### config.mk
export PLATFORM = asap7
export DESIGN_NAME = oflow_apb_cfg_bank
export DESIGN_NICKNAME = d
export VERILOG_FILES = /design/src/rtl/oflow_apb_cfg_bank.sv
export SDC_FILE = /design/constraint.sdc
export NUM_CORES = 1
export LEC_CHECK = 0
export BUFFER_PORTS_ARGS = -buffer_cell BUFx2_ASAP7_75t_R
export CORE_ASPECT_RATIO = 0.8
export CORE_MARGIN = 0.75
export CORE_UTILIZATION = 51
export CORNER = WC
export DETAILED_ROUTE_END_ITERATION = 12
export PLACE_DENSITY = 0.83
export SLEW_MARGIN = 20
export SYNTH_ARGS = -nofsm -noshare
export SYNTH_HDL_FRONTEND = slang
export SYNTH_SLANG_ARGS = --single-unit
### constraint.sdc
# times in ps, capacitances in fF
create_clock -name clk -period 490 [get_ports clk]
set_input_delay 24.5 -clock clk [delete_from_list [all_inputs] [get_ports clk]]
set_output_delay 24.5 -clock clk [all_outputs]
set_load 2 [all_outputs]
### src/rtl/oflow_apb_cfg_bank.sv
// APB configuration bank: NUM_REGS RW shadow registers committed to an active bank on frame_start,
// plus STATUS/CTRL words, programmable wait states and PSLVERR for unmapped or misaligned accesses.
module oflow_apb_cfg_bank #(
    parameter int unsigned NUM_REGS    = 8,
    parameter int unsigned REG_W       = 8,
    parameter int unsigned ADDR_LEN    = 10,
    parameter int unsigned BASE_ADDR   = 0,
    parameter int unsigned WAIT_STATES = 1
) (
    input  logic                      clk,
    input  logic                      reset_N,
    input  logic                      apb_psel,
    input  logic                      apb_penable,
    input  logic                      apb_pwrite,
    input  logic [ADDR_LEN-1:0]       apb_addr,
    input  logic [31:0]               apb_pwdata,
    output logic                      apb_pready,
    output logic [31:0]               apb_prdata,
    output logic                      apb_pslverr,
    input  logic                      frame_start,
    input  logic [31:0]               status_in,
    output logic [NUM_REGS*REG_W-1:0] active_cfg,
    output logic                      commit_done
);

    localparam int unsigned      IDX_W      = ADDR_LEN - 2;
    localparam logic [IDX_W-1:0] STATUS_IDX = IDX_W'(NUM_REGS);
    localparam logic [IDX_W-1:0] CTRL_IDX   = IDX_W'(NUM_REGS + 1);
    localparam logic [2:0]       WS_LAST    = 3'((WAIT_STATES == 0) ? 0 : WAIT_STATES - 1);

    typedef enum logic [1:0] {
        ST_IDLE,
        ST_WAIT,
        ST_RESP
    } state_t;

    state_t                    state;
    state_t                    state_next;
    logic [2:0]                wait_cnt;
    logic [ADDR_LEN-1:0]       addr_q;
    logic                      write_q;
    logic [31:0]               wdata_q;

    logic [REG_W-1:0]          shadow [NUM_REGS];
    logic [NUM_REGS*REG_W-1:0] active_q;
    logic                      pending;
    logic                      commit_done_q;

    logic                      setup;
    logic                      resp;
    logic [ADDR_LEN-1:0]       off;
    logic [IDX_W-1:0]          idx;
    logic                      mapped;
    logic                      hit_shadow;
    logic                      hit_status;
    logic                      hit_ctrl;
    logic                      err;
    logic                      do_write;
    logic                      set_req;
    logic                      commit_fire;
    logic [31:0]               rdata_mux;

    // Write data above REG_W (other than the CTRL bits) is intentionally dropped.
    logic unused_wdata;
    assign unused_wdata = &{1'b0, wdata_q};

    always_ff @(posedge clk or negedge reset_N) begin
        if (!reset_N) begin
            state <= ST_IDLE;
        end else begin
            state <= state_next;
        end
    end

    always_comb begin
        state_next = state;
        case (state)
            ST_IDLE: begin
                if (apb_psel && !apb_penable) begin
                    state_next = (WAIT_STATES == 0) ? ST_RESP : ST_WAIT;
                end
            end
            ST_WAIT: begin
                if (!apb_psel) begin
                    state_next = ST_IDLE;
                end else if (wait_cnt == WS_LAST) begin
                    state_next = ST_RESP;
                end
            end
            ST_RESP: state_next = ST_IDLE;
            default: state_next = ST_IDLE;
        endcase
    end

    assign setup = (state == ST_IDLE) && apb_psel && !apb_penable;
    assign resp  = (state == ST_RESP);

    always_ff @(posedge clk or negedge reset_N) begin
        if (!reset_N) begin
            addr_q   <= '0;
            write_q  <= 1'b0;
            wdata_q  <= '0;
            wait_cnt <= '0;
        end else if (setup) begin
            addr_q   <= apb_addr;
            write_q  <= apb_pwrite;
            wdata_q  <= apb_pwdata;
            wait_cnt <= '0;
        end else if (state == ST_WAIT) begin
            wait_cnt <= wait_cnt + 3'd1;
        end
    end

    // BASE_ADDR is word aligned, so alignment can be judged on the offset.
    assign off        = addr_q - ADDR_LEN'(BASE_ADDR);
    assign idx        = off[ADDR_LEN-1:2];
    assign mapped     = (addr_q >= ADDR_LEN'(BASE_ADDR)) && (off[1:0] == 2'b00);
    assign hit_shadow = mapped && (idx < STATUS_IDX);
    assign hit_status = mapped && (idx == STATUS_IDX);
    assign hit_ctrl   = mapped && (idx == CTRL_IDX);

    assign err = write_q ? !(hit_shadow || (hit_ctrl && !wdata_q[1]))
                         : !(hit_shadow || hit_status || hit_ctrl);

    assign do_write    = resp && write_q && !err;
    assign set_req     = do_write && hit_ctrl && wdata_q[0];
    assign commit_fire = frame_start && pending;

    always_comb begin
        rdata_mux = '0;
        if (hit_status) begin
            rdata_mux = status_in;
        end
        if (hit_ctrl) begin
            rdata_mux = {30'd0, pending, 1'b0};
        end
        for (int unsigned i = 0; i < NUM_REGS; i++) begin
            if (hit_shadow && (idx == IDX_W'(i))) begin
                rdata_mux = 32'(shadow[i]);
            end
        end
    end

    // Response is registered out of RESP, so the bus sees it one cycle later.
    always_ff @(posedge clk or negedge reset_N) begin
        if (!reset_N) begin
            apb_pready  <= 1'b0;
            apb_prdata  <= '0;
            apb_pslverr <= 1'b0;
        end else begin
            apb_pready  <= resp;
            apb_prdata  <= (resp && !write_q && !err) ? rdata_mux : '0;
            apb_pslverr <= resp && err;
        end
    end

    // Commit reads the pre-write shadow; a same-cycle COMMIT_REQ re-arms PENDING.
    always_ff @(posedge clk or negedge reset_N) begin
        if (!reset_N) begin
            for (int unsigned i = 0; i < NUM_REGS; i++) begin
                shadow[i] <= '0;
            end
            active_q      <= '0;
            pending       <= 1'b0;
            commit_done_q <= 1'b0;
        end else begin
            commit_done_q <= commit_fire;
            if (commit_fire) begin
                for (int unsigned i = 0; i < NUM_REGS; i++) begin
                    active_q[i*REG_W +: REG_W] <= shadow[i];
                end
            end
            if (set_req) begin
                pending <= 1'b1;
            end else if (commit_fire) begin
                pending <= 1'b0;
            end
            for (int unsigned i = 0; i < NUM_REGS; i++) begin
                if (do_write && hit_shadow && (idx == IDX_W'(i))) begin
                    shadow[i] <= wdata_q[REG_W-1:0];
                end
            end
        end
    end

    assign active_cfg  = active_q;
    assign commit_done = commit_done_q;

endmodule

Yosys cells after proc, flatten, opt, wreduce, memory -nomap -nowiden. Index checks and enable logic that the tools add are counted.

Register bits: 188. Input bits: 80. Output and inout bits: 99. Word-level logic and storage cells: 102.

$add $sub $neg: 1. $lt $le $gt $ge: 1. Equal/unequal tests: 13. Mux-type cells: 20. Reduce and logical (&&, ||, !) cells: 48.

Operators by type and width (number): 2-to-1 mux 32 bit (11); == test 8 x 3 -> 1 bit, second input constant (4); logical AND 1 bit (32); == test 8 x 2 -> 1 bit, second input constant (2); == test 8 x 4 -> 1 bit, second input constant (2); == test 8 x 1 -> 1 bit, second input constant (1); logical NOT 8 bit (1); < comparator 8 x 4 -> 1 bit, second input constant (1); logical NOT 1 bit (6); 2-to-1 mux 2 bit (3); 2-to-1 mux 3 bit (2); logical NOT 2 bit (2); one-hot mux 2 bit (2 select lines) (1); nonzero test 2 bit (2); adder 3 x 1 -> 3 bit, second input constant (1); logical NOT 3 bit (1); logical OR 1 bit (3); 2-to-1 mux 1 bit (3); != test 3 bit, second input constant (1); == test 2 x 1 -> 1 bit, second input constant (1); == test 2 bit, second input constant (1); != test 2 bit, second input constant (1); AND reduction 2 bit (1).

Longest topological paths before layout. Gate-level depths: netlist of the first run.

Depth after elaboration: 13. Depth in mapped cells: 10. Depth with buffers taken out: 6.

Worst setup path after synthesis of the first run. Ideal clock, no wire load.

Path kind: reg2reg. Start: reg addr_q[8]. End: reg shadow[18] in the netlist's numbering. Library setup time: 34.1 ps. Arrival: 441.6 ps. Required time: 455.9 ps. Setup slack: 14.3 ps. Cell stages (with the launch flop): 10. Path buffers: 4. Clock period less this slack: 475.7 ps. Cell sequence: DFFASRHQNx1 -> AND4x1 -> BUFx6f -> AND4x2 -> BUFx6f -> AND2x4 -> AND4x1 -> BUFx6f -> BUFx12f -> OA21x2.

Longest elaborated chain between the ends: 10. Elaborated cells on any way between the ends: 18. Those cells by class: order compare: 1; eq/ne: 3; mux: 1; reduce/logical: 13.

RTL lines: start, declared (line 40) `logic [ADDR_LEN-1:0] addr_q;`; start signal, assigned (line 105) `addr_q <= apb_addr;`; < comparator 8 x 4 -> 1 bit, or another cell as far along (line 118) `assign hit_shadow = mapped && (idx < STATUS_IDX);`; logical AND 1 bit, on equally long branches (line 118, 119, 120); logical OR 1 bit / logical AND 1 bit (equally long branches) (line 123, 122); logical OR 1 bit, on equally long branches (line 123, 122); logical NOT 1 bit, on equally long branches (line 123, 122); 2-to-1 mux 1 bit (line 122) `assign err = write_q ? !(hit_shadow || (hit_ctrl && !wdata_q[1]))`; logical NOT 1 bit (line 125) `assign do_write = resp && write_q && !err;`; logical AND 1 bit (line 125); logical AND 1 bit (line 179) `if (do_write && hit_shadow && (idx == IDX_W'(i))) begin`; logical AND 1 bit (*) (line 179); end signal, assigned by index (line 180) `shadow[i] <= wdata_q[REG_W-1:0];`; end, declared (line 44) `logic [REG_W-1:0] shadow [NUM_REGS];`.

Every way passes the cells marked *; elsewhere a longest branch is shown, timed or not. A chain may end at the register's enable or synchronous reset.

Worst setup path in the final report of the first run.
Start: reg addr_q[6]. End: reg shadow[1] in the netlist's numbering.

The elaborated chain is that of the path after synthesis.

==> results of run 1 <==
-- sequential cells by signal (all words and copies together), names as in the netlist --
signal,cells
active_cfg,64
shadow,64
apb_prdata,32
addr_q,10
wdata_q,8
wait_cnt,3
state,2
apb_pready,1
apb_pslverr,1
commit_done,1
pending,1
write_q,1
-- routing by layer --
layer  wire (um)  vias to the layer above
M3          1683                      984
M7             0                        -
M2           964                     5402
M6             4                        0
M4           466                      149
M5           100                        4
M1             -                     3650
-- repair_timing --
item                                    in CTS  in global routing
endpoints found under the setup margin       0                 50
endpoints found under the hold margin      138                 17
hold buffers                               171                 10
-- cell type report --
| class | instances | area, um2 | area share (%) |
|---|---|---|---|
| Clock buffer | 17 | 3.368 | 1.991 |
| Tap cell | 104 | 3.033 | 1.793 |
| Inverter | 161 | 7.071 | 4.181 |
| Clock inverter | 15 | 2.712 | 1.603 |
| Tie cell | 188 | 8.223 | 4.862 |
| Multi-Input combinational cell | 463 | 45.34 | 26.81 |
| Sequential cell | 188 | 71.27 | 42.14 |
| Timing Repair Buffer | 375 | 28.11 | 16.62 |
-- critical path, cell delays in order (launching register included) --
cell and delay [ps]:
DFFASRHQNx1 95, AND4x2 74, AND4x2 77, AND2x4 52, AND4x1 52, BUFx5 51, OA21x2 43
-- final timing paths --
kind	startpoint	to	slack, ps	cells past startpoint
min in group asynchronous	reset_N	apb_prdata[26]	22	6
worst min-delay path	apb_addr[3]	addr_q[3]	4	5
worst max register to register	addr_q[6]	shadow[1]	7	6
max in group asynchronous	reset_N	active_cfg[50]	368	6
worst max-delay path	addr_q[6]	shadow[1]	7	6
worst min register to register	shadow[37]	shadow[37]	94	1
-- where the power goes --
| group | internal (mW) | leakage [nW] | switching, mW |
|---|---|---|---|
| Clock | 0.131 | 102 | 0.153 |
| Sequential | 0.234 | 348 | 0.0330 |
| Combinational | 0.0716 | 1540 | 0.0916 |
| Total | 0.437 | 1990 | 0.277 |
-- cells by family after synthesis --
group / Yosys count
DFF: 188
AOI/OAI and AO/OA: 216
and+or+nand+nor: 247
other: 1
buffers and inverters: 215
-- through the flow --
step / power (mW) / instance area, um2 / hold slack [ps] / util [%]
after floorplan: 0.3688 / 136.4 / -3.748 / -
after global placement: 0.4024 / 149.5 / 55.77 / 60.12
after detailed placement: 0.4047 / 149.5 / 59.31 / 60.12
after CTS: 0.7051 / 168.2 / 0.2471 / 67.62
after global routing: 0.7336 / 169.1 / 0.004177 / 68.01
final: 0.7166 / 169.1 / 4.355 / 68.01
-- placed cells by master, fill, tap and decap left out, types with 30 or more instances in the layout --
master / netlist / routed
OA21x2: 116 / 116
AO21x1: 42 / 42
TIEHIx1: 1 / 188
OR3x1: 43 / 43
NAND2x1: 84 / 84
AND2x2: 50 / 50
DFFASRHQNx1: 188 / 188
BUFx2: 42 / 358
INVx1: 161 / 160
AND3x1: 30 / 30
==> impl_metrics.py, run 1 <==
metrics = {
    "pwr": {
        "powerDensity_mw_per_mm2": 4237,
        "leakage_nw": 1987,
        "irDropWorstVdd_v": 0.002551,
    },
    "hold_path": {
        "hold_path.class": "in2reg",
    },
    "drt": {
        "drc": 0,
        "ant_nets": 0,
        "drt_first_pass_iters": 4,
        "wirelength_mm": 3.219,
        "via_per_inst": 6.743,
        "vias": 10190,
        "wire_per_inst_um": 2.130,
        "initialDrtViolationCount": 360,
    },
    "floorplan": {
        "die_h_um": 15.68,
        "die_w_um": 19.23,
        "core_um2": 248.7,
        "rows": 52,
        "ios": 179,
        "fp.dieArea_um2": 301.5,
        "initial_core_util_pct": 51.57,
    },
    "layout": {
        "drive_above_1_share_pct": 42.22,
        "area.growth.synth_to_final_pct": 31.89,
        "fin_nets": 1474,
        "fin_cells": 1511,
        "diodes": 0,
        "fillers": 1086,
    },
    "critical_path": {
        "critPathKind": "reg2reg",
        "end_kind": "flip-flop",
        "critPathRequiredTime_ps": 586,
        "crit_arrival_ps": 579,
        "crit_fanout": 16,
        "start_kind": "flip-flop",
    },
    "global_routing": {
        "grt_use_m4_pct": 4.028,
        "grt_pass1_vias": 9335,
        "grtUsageTotal_pct": 13.10,
        "use_m2_pct": 29.29,
        "grt_pass1_wl_mm": 4.889,
        "top_usage_layer": "M2",
        "grt.overflow.total": 0,
        "grt_max_degree": 82,
        "use_m3_pct": 27.69,
    },
    "logic_synthesis": {
        "synth_ff_type": "DFFASRHQNx1",
        "synth_compound_area_share_pct": 17.92,
        "yosysSeqAreaShare_pct": 55.58,
        "yosysMostFrequentCell": "DFFASRHQNx1",
        "synth_cells": 867,
        "avgSynthCellArea_um2": 0.1479,
        "synth_area_leader_cell": "DFFASRHQNx1",
        "synthXorXnorAreaFrac_pct": 0,
        "yosysTopAreaCellShare_pct": 55.58,
        "synth_seq_cells": 188,
        "synth_fa_ha_area_share_pct": 0,
        "ys_top_cells_by_count": "188 x DFFASRHQNx1, 161 x INVx1, 116 x OA21x2",
        "yosys.area_share.simple_pct": 17.29,
        "yosysWarningCount": 1,
        "yosysUniqueCellTypes": 33,
        "syn_area_um2": 128.2,
        "synthArstFlopShare_pct": 100.0,
        "synth_comb_area_leader": "compound AO/OA/AOI/OAI gates",
        "synth_area_leaders": "DFFASRHQNx1 56%, OA21x2 9.2%, NAND2x1 5.7%, INVx1 5.5%, AND2x2 3.4%",
    },
    "clock_network": {
        "cts_tree": "built",
        "path_clk_slew_ps": 28,
        "clkLatencyLatePin_ps": 132,
        "cts.path.max_buffers": 2,
        "cts.sinks": 188,
        "cts_root_buffer": "BUFx4",
        "htree_levels": 4,
        "cts_made_buffers": 17,
        "cts_setup_buffers": 0,
    },
    "placed_design": {
        "gp_congestion": 0.5878,
        "placed_cells": 1298,
        "dp_hpwl_mm": 2.060,
        "io_buffer_count": 154,
        "pre_cts_slack_ps": 15.99,
    },
    "timing": {
        "period_share_pct": 98.66,
        "finalMaxSlewViolations": 0,
        "hold_violations": 0,
        "fin_tns_setup_ps": 0,
        "max_freq_mhz": 2069,
        "relSlewSlack_pct": 35.22,
        "finalClockSkew_ps": 11.75,
        "fin_crit_ps": 483.4,
        "layout_setup_ws_ps": 6.590,
        "tightestPinTransition_ps": 207.3,
        "setup_viol": 0,
    },
    "run": {
        "cap_viol_max_count": 0,
    },
    "run_status": {
        "status": "finished clean",
    },
}
Note: power is estimated with default switching activity, not from simulation.
==> run 2, diff against run 1 <==
--- a/config.mk
+++ b/config.mk
@@ -12,6 +12,7 @@
 export CORNER = WC
 export DETAILED_ROUTE_END_ITERATION = 12
 export PLACE_DENSITY = 0.83
+export RECOVER_POWER = 100
 export SLEW_MARGIN = 20
 export SYNTH_ARGS = -nofsm -noshare
 export SYNTH_HDL_FRONTEND = slang
==> impl_metrics.py, run 2 (synthesis gave the netlist of run 1 again) <==
metrics = {
    "run_status": {
        "status": "finished with violations",
        "violations": "slew limit",
    },
    "hold_path": {
        "min_to": "addr_q[3]",
        "whs_path_depth": 5,
        "hold_path.class": "in2reg",
        "min_from": "apb_addr[3]",
    },
    "drt": {
        "highest_layer": "M5",
        "via_per_inst": 6.742,
        "initialDrtViolationCount": 314,
        "drt_first_pass_iters": 4,
        "drc": 0,
        "ant_nets": 0,
        "vias": 10190,
        "m4_length_um": 464,
        "wl_m2_um": 969,
        "route.m3.wl_mm": 1.687,
        "wirelength_mm": 3.226,
        "wire_per_inst_um": 2.135,
    },
    "critical_path": {
        "end_kind": "flip-flop",
        "r2r-start": "addr_q[6]",
        "startpoint": "addr_q[6]",
        "critPathKind": "reg2reg",
        "crit_fanout": 16,
        "crit_arrival_ps": 577,
        "start_kind": "flip-flop",
        "r2r_cells": 6,
        "critPathRequiredTime_ps": 586,
        "worstReg2RegEnd": "shadow[1]",
        "r2r_slack_ps": 9,
    },
    "timing": {
        "fin_crit_ps": 480.8,
        "relSlewSlack_pct": -73.63,
        "period_share_pct": 98.13,
        "tightestPinTransition_ps": 555.6,
        "max_freq_mhz": 2080,
        "finalClockSkew_ps": 11.86,
        "hold_violations": 0,
        "hold_ws_ps": 4.446,
        "setup_viol": 0,
        "layout_setup_ws_ps": 9.166,
        "finalMaxSlewViolations": 133,
    },
    "pwr": {
        "irDropWorstVdd_v": 0.002549,
        "leakage_nw": 1972,
        "powerDensity_mw_per_mm2": 4242,
    },
    "floorplan": {
        "die_w_um": 19.23,
        "fp.dieArea_um2": 301.5,
        "rows": 52,
        "die_h_um": 15.68,
        "ios": 179,
        "core_um2": 248.7,
        "initial_core_util_pct": 51.57,
    },
    "layout": {
        "multi_input_area_um2": 45.34,
        "final_cell_mix": "366 x BUFx2, 188 x DFFASRHQNx1, 188 x TIEHIx1, 160 x INVx1, 116 x OA21x2",
        "area.growth.synth_to_final_pct": 31.55,
        "final_common_cell": "BUFx2",
        "utilization_pct": 67.84,
        "diodes": 0,
        "drive_above_1_share_pct": 42.22,
        "fin_nets": 1474,
        "fillers": 1093,
        "fin_cells": 1511,
        "area.sequential_um2": 71.27,
    },
    "clock_network": {
        "cts_setup_buffers": 0,
        "cts_made_buffers": 17,
        "htree_levels": 4,
        "cts_root_buffer": "BUFx4",
        "clkLatencyLatePin_ps": 132,
        "cts.sinks": 188,
        "path_clk_slew_ps": 28,
        "cts.path.max_buffers": 2,
        "cts_tree": "built",
    },
    "placed_design": {
        "gp_congestion": 0.5878,
        "placed_cells": 1298,
        "io_buffer_count": 154,
        "pre_cts_slack_ps": 15.99,
        "dp_hpwl_mm": 2.060,
    },
    "global_routing": {
        "grt_pass1_vias": 9335,
        "grt_pass1_wl_mm": 4.889,
        "grt_max_degree": 82,
        "grtUsageTotal_pct": 13.10,
        "grt.overflow.total": 0,
    },
    "run": {
        "cap_viol_max_count": 0,
    },
}
==> run 2: where the power goes <==
group | switching (mW) | internal [mW] | leakage, nW
Clock | 0.153 | 0.131 | 102
Sequential | 0.0329 | 0.234 | 348
Combinational | 0.0915 | 0.0708 | 1520
Total | 0.277 | 0.436 | 1970
==> run 2: repair_timing <==
| action | 4_1_cts | 5_1_grt |
|---|---|---|
| endpoints found under the setup margin | 0 | 50 |
| hold buffers | 171 | 10 |
| endpoints found under the hold margin | 138 | 17 |
==> run 2: worst max path at each step <==
stage / end / slack, ps / depth (start not counted)
finish: shadow[1] / 9 / 6
global route: shadow[1] / -0.2 / 6
CTS: shadow[1] / 4 / 6
detailed placement: shadow[1] / 16 / 6
global placement: shadow[14] / 22 / 6
floorplan: shadow[18] / 14 / 9
==> run 2: area by class of cell <==
cell class / instances / share of cell area, %
Inverter: 161 / 4.192
Sequential cell: 188 / 42.25
Tie cell: 188 / 4.875
Timing Repair Buffer: 375 / 16.40
Clock buffer: 17 / 1.997
Clock inverter: 15 / 1.608
Tap cell: 104 / 1.798
Multi-Input combinational cell: 463 / 26.88
==> run 2: through the flow <==
| step | area [um2] | power, mW | TNS [ps] |
|---|---|---|---|
| final | 168.7 | 0.7156 | 0 |
| after global routing | 168.7 | 0.7327 | -0.2125 |
| after CTS | 168.2 | 0.7051 | 0 |
| after detailed placement | 149.5 | 0.4047 | 0 |
| after global placement | 149.5 | 0.4024 | 0 |
| after floorplan | 136.4 | 0.3688 | 0 |
==> run 2: routing by layer <==
| metal | global-route usage, % | up-vias |
|---|---|---|
| M1 | - | 3650 |
| M6 | 0 | 0 |
| M2 | 29.29 | 5415 |
| M5 | 3.247 | 0 |
| M3 | 27.69 | 975 |
| M4 | 4.028 | 147 |
| M7 | 0 | - |
==> run 2: worst max-delay path, cell delays in order (launching register included) <==
cell         delay (ps)
DFFASRHQNx1          95
AND4x2               73
AND4x2               77
AND2x4               52
AND4x1               52
BUFx5                51
OA21x2               42
==> run 3, diff against run 2 <==
--- a/config.mk
+++ b/config.mk
@@ -7,9 +7,10 @@
 export LEC_CHECK = 0
 export BUFFER_PORTS_ARGS = -buffer_cell BUFx2_ASAP7_75t_R
 export CORE_ASPECT_RATIO = 0.8
-export CORE_MARGIN = 0.75
+export CORE_MARGIN = 1
 export CORE_UTILIZATION = 51
 export CORNER = WC
+export CTS_CLUSTER_SIZE = 12
 export DETAILED_ROUTE_END_ITERATION = 12
 export PLACE_DENSITY = 0.83
 export RECOVER_POWER = 100
==> impl_metrics.py, run 3 (synthesis gave the netlist of run 1 again) <==
metrics = {
    "placed_design": {
        "io_buffer_count": 154,
        "gp_congestion": 0.5958,
        "placed_cells": 1294,
        "dp_hpwl_mm": 2.126,
    },
    "floorplan": {
        "die_w_um": 19.73,
        "die_h_um": 16.18,
        "core_um2": 247.9,
        "initial_core_util_pct": 51.72,
        "fp.dieArea_um2": 319.2,
        "rows": 52,
        "ios": 179,
    },
    "pwr": {
        "finalPower_mw": 0.7234,
        "leakage_nw": 1935,
        "powerDensity_mw_per_mm2": 4323,
        "irDropWorstVdd_v": 0.002635,
    },
    "clock_network": {
        "cts_made_buffers": 17,
        "cts.sinks": 188,
        "cts_root_buffer": "BUFx4",
        "cts.path.max_buffers": 2,
        "cts_tree": "built",
        "htree_levels": 4,
        "path_clk_slew_ps": 28,
        "clkLatencyLatePin_ps": 129,
    },
    "layout": {
        "final_cell_mix": "348 x BUFx2, 188 x DFFASRHQNx1, 188 x TIEHIx1, 160 x INVx1, 116 x OA21x2",
        "fin_cells": 1496,
        "fin_nets": 1459,
        "final_common_cell": "BUFx2",
        "fillers": 1180,
        "area.growth.synth_to_final_pct": 30.49,
        "utilization_pct": 67.50,
        "diodes": 0,
        "drive_above_1_share_pct": 41.59,
    },
    "timing": {
        "fin_crit_ps": 484.8,
        "period_share_pct": 98.94,
        "finalClockSkew_ps": 8.814,
        "setup_viol": 0,
        "finalMaxSlewViolations": 124,
        "hold_violations": 0,
        "tightestPinTransition_ps": 509.2,
        "relSlewSlack_pct": -59.13,
        "max_freq_mhz": 2063,
    },
    "drt": {
        "wirelength_mm": 3.179,
        "initialDrtViolationCount": 312,
        "via_per_inst": 6.835,
        "vias": 10230,
        "drt_first_pass_iters": 4,
        "wire_per_inst_um": 2.125,
        "drc": 0,
        "ant_nets": 0,
    },
    "run": {
        "cap_viol_max_count": 0,
    },
    "critical_path": {
        "critPathRequiredTime_ps": 584,
        "cp_slowest_cell": "DFFASRHQNx1",
        "crit_arrival_ps": 579,
        "worstReg2RegEnd": "apb_prdata[29]",
        "crit_fanout": 18,
        "critPathKind": "reg2reg",
        "start_kind": "flip-flop",
        "r2r-start": "addr_q[8]",
        "startpoint": "addr_q[8]",
        "worstPathCellList": "AND4x2, BUFx6f, AND5x2, INVx1, AOI21x1, AND3x1, BUFx2",
        "r2r_cells": 7,
        "r2r_slack_ps": 5,
        "max_stage_delay_ps": 95,
        "end_kind": "flip-flop",
    },
    "run_status": {
        "status": "finished with violations",
        "violations": "slew limit",
    },
    "hold_path": {
        "min_to": "apb_prdata[16]",
        "hold_path.class": "in2reg",
        "min_from": "status_in[16]",
        "whs_path_depth": 5,
    },
    "global_routing": {
        "grtUsageTotal_pct": 11.89,
        "grt.overflow.total": 0,
        "grt_pass1_vias": 9270,
        "grt_max_degree": 75,
        "grt_pass1_wl_mm": 4.773,
    },
}
run 3: cell type report:
| cell class | instances | area (um2) | area share (%) |
|---|---|---|---|
| inverters | 161 | 7.057 | 4.217 |
| clock buffers | 23 | 4.403 | 2.631 |
| tie cells | 188 | 8.223 | 4.914 |
| well taps | 104 | 3.033 | 1.812 |
| multi-input cells | 464 | 45.52 | 27.20 |
| repair buffers | 359 | 26.52 | 15.85 |
| flip-flops and latches | 188 | 71.27 | 42.59 |
| clock inverters | 9 | 1.312 | 0.7842 |
run 3: repair_timing:
| action | 4_1_cts | 5_1_grt |
|---|---|---|
| endpoints found under the hold margin | 130 | 19 |
| gates cloned | 0 | 1 |
| setup endpoints to repair | 15 | 44 |
| pin swaps | 0 | 2 |
| setup buffers | 0 | 5 |
| hold buffers | 145 | 19 |
run 3: worst max-delay path: cells and delay by family, from the launching register on:
family | cells | cell delay, ps
AO/OA/AOI/OAI | 1 | 41
buffers and inverters | 3 | 107
flip-flops | 1 | 95
AND/OR/NAND/NOR | 3 | 203
run 3: through the flow:
stage	worst slack, ps	TNS [ps]	hold WS [ps]	cell area [um2]
after floorplan	14.31	0	-3.748	136.4
after global placement	5.369	0	58.87	149.2
after detailed placement	0.4637	0	59.26	149.2
after CTS	1.201	0	0.2102	165.7
after global routing	-0.5816	-0.9097	-0.9835	167.3
final	5.218	0	3.349	167.3
run 3: how the worst max path moves through the flow:
stage | cells past startpoint | end
after global routing | 6 | apb_prdata[31]
final | 7 | apb_prdata[29]
after floorplan | 9 | shadow[18]
after CTS | 6 | shadow[6]
after global placement | 7 | apb_prdata[4]
after detailed placement | 7 | apb_prdata[4]
run 3: routing by layer:
metal  up-vias  track usage (%)  wire length (um)
M1        3623                -                 -
M2        5461            26.13               961
M3         985            25.24              1624
M4         156            3.387               468
M5           0            3.497               125
M6           0                0                 0
M7           -                0                 0
run 3: power breakdown:
group          internal, mW  switching [mW]
clock                 0.154           0.136
combinational        0.0731          0.0926
sequential            0.234          0.0319
